<file path="src/rtl/ni_inject_3port.sv">
// ni_inject_3port: local-port network interface transmitter.
// Packetizes core requests into 32-bit flits (head / body / tail / head+tail)
// and drives the router local input under credit-based flow control.
// Optional feature macro: NI_SEQ_EN adds an 8-bit packet sequence counter
// carried in header bits [17:10]; when undefined those bits are zero.
module ni_inject_3port #(
    parameter int unsigned CREDITS = 4
) (
    input  logic        clk,
    input  logic        rst_n,
    input  logic [2:0]  node_add_i,
    input  logic        req_valid_i,
    output logic        req_ready_o,
    input  logic [2:0]  req_dest_i,
    input  logic [3:0]  req_len_i,
    input  logic        pl_valid_i,
    output logic        pl_ready_o,
    input  logic [29:0] pl_data_i,
    output logic        flit_valid_o,
    output logic [31:0] flit_data_o,
    input  logic        credit_in_i,
    output logic        err_self_o
);

    localparam logic [3:0] CreditsInit = 4'(CREDITS);

    localparam logic [1:0] TypeBody = 2'b00;
    localparam logic [1:0] TypeHead = 2'b01;
    localparam logic [1:0] TypeTail = 2'b10;
    localparam logic [1:0] TypeHt   = 2'b11;

    typedef enum logic [1:0] {StIdle, StHead, StBody} state_e;

    state_e      state_q, state_d;
    logic [3:0]  credit_q, credit_d;
    logic [3:0]  remaining_q, remaining_d;
    logic [2:0]  dest_q, dest_d;
    logic [3:0]  len_q, len_d;
    logic        flit_valid_q, flit_valid_d;
    logic [31:0] flit_data_q, flit_data_d;
    logic        err_self_q, err_self_d;
    logic [7:0]  seq_val;

    logic req_accept;
    logic req_self;
    logic credit_avail;
    logic send_head;
    logic send_body;
    logic flit_send;
    logic credit_inc;

    // Handshake and send qualifiers; all gated by the registered credit count
    // so a same-cycle credit_in never enables a send.
    assign req_accept   = req_valid_i && (state_q == StIdle);
    assign req_self     = (req_dest_i == node_add_i);
    assign credit_avail = (credit_q != 4'd0);
    assign send_head    = (state_q == StHead) && credit_avail;
    assign send_body    = (state_q == StBody) && credit_avail && pl_valid_i;
    assign flit_send    = send_head || send_body;

`ifdef NI_SEQ_EN
    logic [7:0] seq_q;

    // Packet sequence counter: advances once per emitted header, wraps at 255.
    always_ff @(posedge clk or negedge rst_n) begin
        if (!rst_n) begin
            seq_q <= 8'd0;
        end else if (send_head) begin
            seq_q <= seq_q + 8'd1;
        end
    end

    assign seq_val = seq_q;
`else
    assign seq_val = 8'd0;
`endif

    // FSM state register.
    always_ff @(posedge clk or negedge rst_n) begin
        if (!rst_n) begin
            state_q <= StIdle;
        end else begin
            state_q <= state_d;
        end
    end

    // FSM next-state: self-addressed requests are dropped without leaving IDLE.
    always_comb begin
        state_d = state_q;
        unique case (state_q)
            StIdle: begin
                if (req_accept && !req_self) begin
                    state_d = StHead;
                end
            end
            StHead: begin
                if (credit_avail) begin
                    state_d = (len_q == 4'd0) ? StIdle : StBody;
                end
            end
            StBody: begin
                if (send_body && (remaining_q == 4'd1)) begin
                    state_d = StIdle;
                end
            end
            default: state_d = StIdle;
        endcase
    end

    // FSM outputs: handshakes plus next values of the registered flit outputs
    // and the per-packet latches.
    always_comb begin
        req_ready_o  = (state_q == StIdle);
        pl_ready_o   = (state_q == StBody) && credit_avail;
        flit_valid_d = 1'b0;
        flit_data_d  = flit_data_q;
        err_self_d   = 1'b0;
        dest_d       = dest_q;
        len_d        = len_q;
        remaining_d  = remaining_q;
        unique case (state_q)
            StIdle: begin
                if (req_accept) begin
                    if (req_self) begin
                        err_self_d = 1'b1;
                    end else begin
                        dest_d = req_dest_i;
                        len_d  = req_len_i;
                    end
                end
            end
            StHead: begin
                if (send_head) begin
                    flit_valid_d = 1'b1;
                    flit_data_d  = {(len_q == 4'd0) ? TypeHt : TypeHead, 12'd0, seq_val,
                                    len_q, node_add_i, dest_q};
                    remaining_d  = len_q;
                end
            end
            StBody: begin
                if (send_body) begin
                    flit_valid_d = 1'b1;
                    flit_data_d  = {(remaining_q == 4'd1) ? TypeTail : TypeBody, pl_data_i};
                    remaining_d  = remaining_q - 4'd1;
                end
            end
            default: ;
        endcase
    end

    // Credit counter next value: a send and an accepted credit cancel out;
    // credit_in at full count is ignored.
    always_comb begin
        credit_inc = credit_in_i && (credit_q != CreditsInit);
        credit_d   = credit_q;
        unique case ({flit_send, credit_inc})
            2'b10:   credit_d = credit_q - 4'd1;
            2'b01:   credit_d = credit_q + 4'd1;
            default: credit_d = credit_q;
        endcase
    end

    // Datapath registers: credits, packet latches and registered outputs.
    always_ff @(posedge clk or negedge rst_n) begin
        if (!rst_n) begin
            credit_q     <= CreditsInit;
            remaining_q  <= 4'd0;
            dest_q       <= 3'd0;
            len_q        <= 4'd0;
            flit_valid_q <= 1'b0;
            flit_data_q  <= 32'd0;
            err_self_q   <= 1'b0;
        end else begin
            credit_q     <= credit_d;
            remaining_q  <= remaining_d;
            dest_q       <= dest_d;
            len_q        <= len_d;
            flit_valid_q <= flit_valid_d;
            flit_data_q  <= flit_data_d;
            err_self_q   <= err_self_d;
        end
    end

    assign flit_valid_o = flit_valid_q;
    assign flit_data_o  = flit_data_q;
    assign err_self_o   = err_self_q;

endmodule

</file>
<file path="config.mk">
export PLATFORM = ihp-sg13g2
export DESIGN_NAME = ni_inject_3port
export DESIGN_NICKNAME = d
export VERILOG_FILES = /design/src/rtl/ni_inject_3port.sv
export SDC_FILE = /design/constraint.sdc
export NUM_CORES = 1
export LEC_CHECK = 0
export CAP_MARGIN = 20
export CORE_MARGIN = 24
export CORE_UTILIZATION = 45
export DETAILED_ROUTE_END_ITERATION = 8
export DONT_BUFFER_PORTS = 1
export GPL_TIMING_DRIVEN = 1
export PLACE_DENSITY = 0.73
export SLEW_MARGIN = 15
export SYNTH_ARGS = -nofsm -noshare
export SYNTH_HDL_FRONTEND = slang
export SYNTH_SLANG_ARGS = --single-unit
export TNS_END_PERCENT = 20
</file>
<file path="constraint.sdc">
create_clock -name clk -period 1.38 [get_ports clk]
set_input_delay 0.276 -clock clk [delete_from_list [all_inputs] [get_ports clk]]
set_output_delay 0.276 -clock clk [all_outputs]
set_load 0.005 [all_outputs]
</file>
==> results of run 1 <==
power breakdown:
part / total [mW] / switching (mW) / internal, mW
sequential: 3.26 / 0.365 / 2.90
clock: 0.560 / 0.308 / 0.251
combinational: 1.53 / 0.717 / 0.811
kinds of logic (layout without fill, tap and decap cells):
| group | count (synthesis) | in the layout | synth area share |
|---|---|---|---|
| XOR/XNOR | 3 | 3 | 0.009386 |
| AO/OA/AOI/OAI | 49 | 49 | 0.1036 |
| multiplexers | 28 | 28 | 0.1111 |
| AND/OR/NAND/NOR | 73 | 73 | 0.1474 |
| flip-flops | 51 | 51 | 0.5385 |
| buffers and inverters | 40 | 63 | 0.08995 |
placed cells by master, fill, tap and decap left out, types with 5 or more instances in the layout:
cell type and n:
nand3_1 28, a21oi_1 12, dfrbpq_1 51, buf_1 19
nand2b_1 8, buf_4 9, o21ai_1 27, nor2_1 9
inv_1 29, buf_2 5, mux2_1 24
sequential cells by signal, indices dropped and copies added, names as in the netlist:
register      cells
credit_q          4
dest_q            3
err_self_o        1
flit_data_o      32
flit_valid_o      1
len_q             4
remaining_q       4
state_q           2
path summary, 6_finish.rpt:
kind                                startpoint               to  slack [ps]  cells after the start
worst min-delay path                     rst_n         len_q[3]         140                      0
max in group asynchronous                rst_n  flit_data_o[24]        1200                      0
worst max register to register      state_q[1]  flit_data_o[21]         130                      6
worst max-delay path                state_q[1]  flit_data_o[21]         130                      6
min in group clk                 pl_data_i[23]  flit_data_o[23]         140                      2
worst min register to register  remaining_q[3]   remaining_q[3]         310                      2
metal layers:
layer   share of wire  up-vias  wire [um]
Metal4          0.014        2        125
Metal3           0.54       25       4651
Metal2           0.44      777       3820
Metal1              -      924          -
Metal5         0.0037        -         32
layout make-up:
class / instances / area (um^2)
clock inverter: 5 / 27.22
fill: 571 / 5236
timing repair buffer: 25 / 206.8
multi-input combinational: 153 / 1724
sequential: 51 / 2498
inverter: 24 / 130.6
clock buffer: 9 / 130.6
metrics by stage:
| stage | area [um^2] | util |
|---|---|---|
| global route | 4717 | 0.4739 |
| global placement | 4560 | 0.4581 |
| CTS | 4717 | 0.4739 |
| finish | 4717 | 0.4739 |
| detailed placement | 4560 | 0.4581 |
| floorplan | 4639 | - |
synth_stat cells:
master / number
dfrbpq_1: 51
mux2_1: 24
mux2_2: 4
and2_1: 2
buf_2: 2
nor2b_2: 1
nand3_1: 28
a22oi_1: 3
buf_8: 7
buf_1: 4
inv_1: 24
xnor2_1: 3
nor2_1: 9
nand2_1: 4
buf_4: 2
o21ai_1: 27
nor4_1: 4
nand2b_1: 8
a21oi_1: 12
nor3_1: 3
a21o_1: 4
nor2b_1: 4
nand2b_2: 1
buf_16: 1
and4_2: 2
or2_1: 3
nand3b_1: 4
a221oi_1: 3
==> results.py, run 1 <==
metrics = {
    "global_route": {
        "use_metal4": 0,
        "grt_max_degree": 52,
        "grt_pass1_wl_um": 12740,
        "use_metal2": 0.1102,
        "antenna_found_initial": 0,
        "use_metal3": 0.1031,
        "grt_pass1_vias": 1765,
        "gr-total-overflow": 0,
        "grt.busiest_layer": "Metal2",
        "grtUsageTotal": 0.05331,
    },
    "sta": {
        "slew_viol_final": 0,
        "hold_viol_final": 0,
        "worst_pin_slew_ps": 218.7,
        "fin_crit_sh": 0.9041,
        "drv_fanout": 0,
        "finalClockSkew_ps": 7.473,
        "setup-violations-final": 0,
        "fmaxAchievable_mhz": 801.5,
        "rsz0062_at_grt": "no",
        "setup_tns_ps": 0,
        "fin_ws_ps": 132.4,
        "fin_crit_ps": 1248,
        "whs_ps": 143.1,
        "timing.slew.headroom": 0.9128,
    },
    "cts": {
        "clock_latency_ps": 230,
        "hold_buffers": 0,
        "cts-resized-gates": 0,
        "cts_max_path_buffers": 2,
        "cts-root-buf": "buf_4",
        "cts_tree": "done",
        "cts_sinks": 51,
        "htreeDepth": 3,
        "numCtsBuffers": 9,
        "cts.clk_slew.worst_paths_ps": 50,
        "post-cts-setup-buffers": 0,
    },
    "worst_setup_path": {
        "worst-endpoint-arrival_ps": 1340,
        "critPathKind": "register to register",
        "crit_fanout": 8,
        "start_kind": "register",
        "cp_data_required_time_ps": 1470,
        "crit_buf_inv": 2,
        "cp-end-kind": "register",
        "crit_path_top_delay_cell": "dfrbpq_1",
        "slowest_delay_ps": 260,
        "path_delay_family": "buffers and inverters",
        "worstPathCellList": "nand3b_1 -> a22oi_1 -> buf_2 -> buf_1 -> nand3_1 -> o21ai_1",
    },
    "routing": {
        "vias": 1728,
        "first_pass_iters": 4,
        "antenna_left": 0,
        "avgRoutedWirePerCell_um": 32.32,
        "vias_per_cell": 6.472,
        "wirelength_um": 8630,
        "drc": 0,
        "drt_iter0_drc": 53,
    },
    "die": {
        "dieHeight_um": 149.5,
        "pin_count": 81,
        "initial_core_util": 0.4661,
        "num_tap_cells": 0,
        "die_w_um": 149.5,
        "die_area_um2": 22360,
        "core_um2": 9954,
        "rows": 26,
    },
    "synth": {
        "yosys_warnings": 1,
        "yosysTopAreaCell": "dfrbpq_1",
        "ys_ff_latch": 51,
        "synth.distinct_cells": 28,
        "synth_seq_area_share": 0.5385,
        "synth_area_leaders": "dfrbpq_1, mux2_1, nand3_1",
        "synth_top_area_share": 0.5385,
        "syn_inst": 244,
        "syn_area_um2": 4639,
        "syn_avg_cell_area_um2": 19.01,
        "syn_nets": 289,
    },
    "layout": {
        "layoutNonFillerInstCount": 267,
        "num-nets-final": 309,
        "num_antenna_cells": 0,
        "syn2layout_area_growth_pct": 1.682,
        "layout-drive-gt1-share": 0.08614,
    },
    "run_status": {
        "status": "finished, final reports clean",
    },
    "pwr": {
        "total_power_mw": 5.350,
        "power.ir.vdd_worst_uv": 12710,
        "p_leak_nw": 351.0,
        "powerDensity_nw_per_um2": 1134,
    },
    "worst_hold_path": {
        "hold_class": "input pin to asynchronous set/reset pin",
    },
    "placed_design": {
        "gp_congestion": 0.5672,
        "dp_slack_ps": 135.4,
        "dpl.hpwl_um": 6868,
        "portBuffers": 0,
        "place_inst": 253,
    },
    "run": {
        "cap_violations": 0,
    },
}
Power figures use the tool's default switching activity.
==> run 2: changes to the inputs <==
Settings changed: CAP_MARGIN 20 to 10, CORE_MARGIN 24 to 25, CORE_UTILIZATION 45 to 35, PLACE_DENSITY 0.73 to 0.61.
==> run 2 against run 1 <==
  * Die area rose by 22%
  * Fmax rose by 3.1%
  * Via count fell by 2.1%
  * Count of clock-buffer cells in the layout did not move
  * Non-clock buffer count did not move
  * Total power barely moved
  * First-iteration DRC count rose by 5.7%
  * Combinational power barely moved
  * Worst hold slack got worse by 2.1 ps
  * Design area barely moved
  * Sequential power barely moved
==> results.py, run 2 (synthesized netlist as in run 1, its figures left out) <==
metrics = {
    "run_status": {
        "status": "finished, final reports clean",
    },
    "sta": {
        "setup-violations-final": 0,
        "hold_viol_final": 0,
        "timing.slew.headroom": 0.9052,
        "fin_crit_ps": 1210,
        "rsz0062_at_grt": "no",
        "finalClockSkew_ps": 6.055,
        "setup_tns_ps": 0,
        "fin_crit_sh": 0.8766,
        "slew_viol_final": 0,
        "worst_pin_slew_ps": 237.6,
        "fmaxAchievable_mhz": 826.7,
        "whs_ps": 141.0,
        "drv_fanout": 0,
    },
    "global_route": {
        "antenna_found_initial": 0,
        "grt_pass1_wl_um": 13040,
        "grt_max_degree": 52,
        "gr-total-overflow": 0,
        "grtUsageTotal": 0.04513,
        "grt_pass1_vias": 1773,
    },
    "die": {
        "die_area_um2": 27270,
        "rows": 30,
        "pin_count": 81,
        "die_w_um": 165.1,
        "core_um2": 12950,
        "num_tap_cells": 0,
        "initial_core_util": 0.3581,
        "dieHeight_um": 165.1,
    },
    "pwr": {
        "intPower_mw": 3.954,
        "p_sw_mw": 1.391,
        "p_leak_nw": 536.1,
        "swShare": 0.2602,
        "power_frac_seq": 0.609,
        "p_comb_frac": 0.285,
        "powerDensity_nw_per_um2": 1134,
        "total_power_mw": 5.345,
        "clkPwrFrac": 0.107,
        "power.ir.vdd_worst_uv": 6438,
    },
    "routing": {
        "route.metal3.wl_um": 4924,
        "routed.top_layer": "Metal4",
        "drc": 0,
        "wl_metal2_um": 4096,
        "wirelength_um": 9070,
        "vias_per_cell": 6.337,
        "metal4_length_um": 49,
        "drt_iter0_drc": 56,
        "first_pass_iters": 4,
        "antenna_left": 0,
        "avgRoutedWirePerCell_um": 33.97,
        "vias": 1692,
    },
    "run": {
        "cap_violations": 0,
    },
    "cts": {
        "cts_sinks": 51,
        "cts-root-buf": "buf_4",
        "post-cts-setup-buffers": 0,
        "cts-resized-gates": 0,
        "cts.clk_slew.worst_paths_ps": 50,
        "clock_latency_ps": 230,
        "numCtsBuffers": 9,
        "hold_buffers": 0,
        "cts_max_path_buffers": 2,
        "cts_tree": "done",
        "htreeDepth": 3,
    },
    "layout": {
        "seqCellArea_um2": 2498,
        "final_common_cell": "dfrbpq_1",
        "layoutNonFillerInstCount": 267,
        "num-nets-final": 309,
        "n_fill_cell": 812,
        "layout-drive-gt1-share": 0.08240,
        "final_cell_mix": "dfrbpq_1, inv_1, nand3_1",
        "post-route-util": 0.3640,
        "largest_reg_flops": 32,
        "syn2layout_area_growth_pct": 1.643,
        "multiInputGateArea_um2": 1724,
        "num_antenna_cells": 0,
    },
    "worst_setup_path": {
        "start_kind": "register",
        "critPathCapture": "flit_data_o[26]",
        "reg2reg_slack_ps": 170,
        "cp-end-kind": "register",
        "worst-endpoint-arrival_ps": 1310,
        "critPathKind": "register to register",
        "cp_data_required_time_ps": 1480,
        "cp-startpoint": "state_q[1]",
        "r2r_cells": 6,
        "r2r-end": "flit_data_o[26]",
        "crit_fanout": 8,
        "regToRegStartpoint": "state_q[1]",
    },
    "placed_design": {
        "place_inst": 253,
        "dpl.hpwl_um": 7196,
        "portBuffers": 0,
        "gp_congestion": 0.5417,
    },
    "worst_hold_path": {
        "hold_class": "input pin to asynchronous set/reset pin",
    },
}
## run 2: cell count changes in the layout (fill, tap and decap cells not counted)
| cell | delta |
|---|---|
| buf_2 | -1 |
| buf_1 | +1 |
## run 2: cell type report
| cell class | count | share of cell area |
|---|---|---|
| sequential | 51 | 0.5298 |
| multi-input combinational | 153 | 0.3655 |
| timing repair buffer | 25 | 0.04348 |
| clock buffer | 9 | 0.02770 |
| inverter | 24 | 0.02770 |
| clock inverter | 5 | 0.005771 |
## run 2: how the worst min path moves through the flow
stage | cells after the start | to | slack [ps] | from
final | 0 | state_q[0] | 140 | rst_n
after global routing | 2 | flit_data_o[13] | 100 | pl_data_i[13]
after CTS | 2 | flit_data_o[14] | 130 | pl_data_i[14]
after detailed placement | 2 | remaining_q[3] | 300 | remaining_q[3]
after global placement | 2 | remaining_q[3] | 290 | remaining_q[3]
after floorplan | 2 | remaining_q[3] | 270 | remaining_q[3]
## run 2: power by group through the flow
stage	combinational, mW	sequential (mW)	clock, mW
floorplan	1.49	3.14	0
global placement	1.49	3.31	0
detailed placement	1.53	3.32	0
CTS	1.53	3.29	0.595
global route	1.70	3.35	0.645
finish	1.52	3.25	0.570
## run 2: stage by stage
stage / setup WS, ps / instance area [um^2]
floorplan: 334.3 / 4639
global placement: 224.6 / 4558
detailed placement: 174.5 / 4558
CTS: 146.6 / 4716
global route: 52.16 / 4716
finish: 170.3 / 4716
## run 2: per-layer routing
metal / vias up / global-route usage
Metal2: 759 / 0.09457
Metal1: 925 / -
Metal4: 0 / 0
Metal5: - / 0
Metal3: 8 / 0.08635
## run 2: worst max-delay path: stages, from the launching register on
cell and delay [ps]:
dfrbpq_1 260, nand3b_1 130, a22oi_1 160, buf_1 190
buf_2 170, nand3_1 110, o21ai_1 50
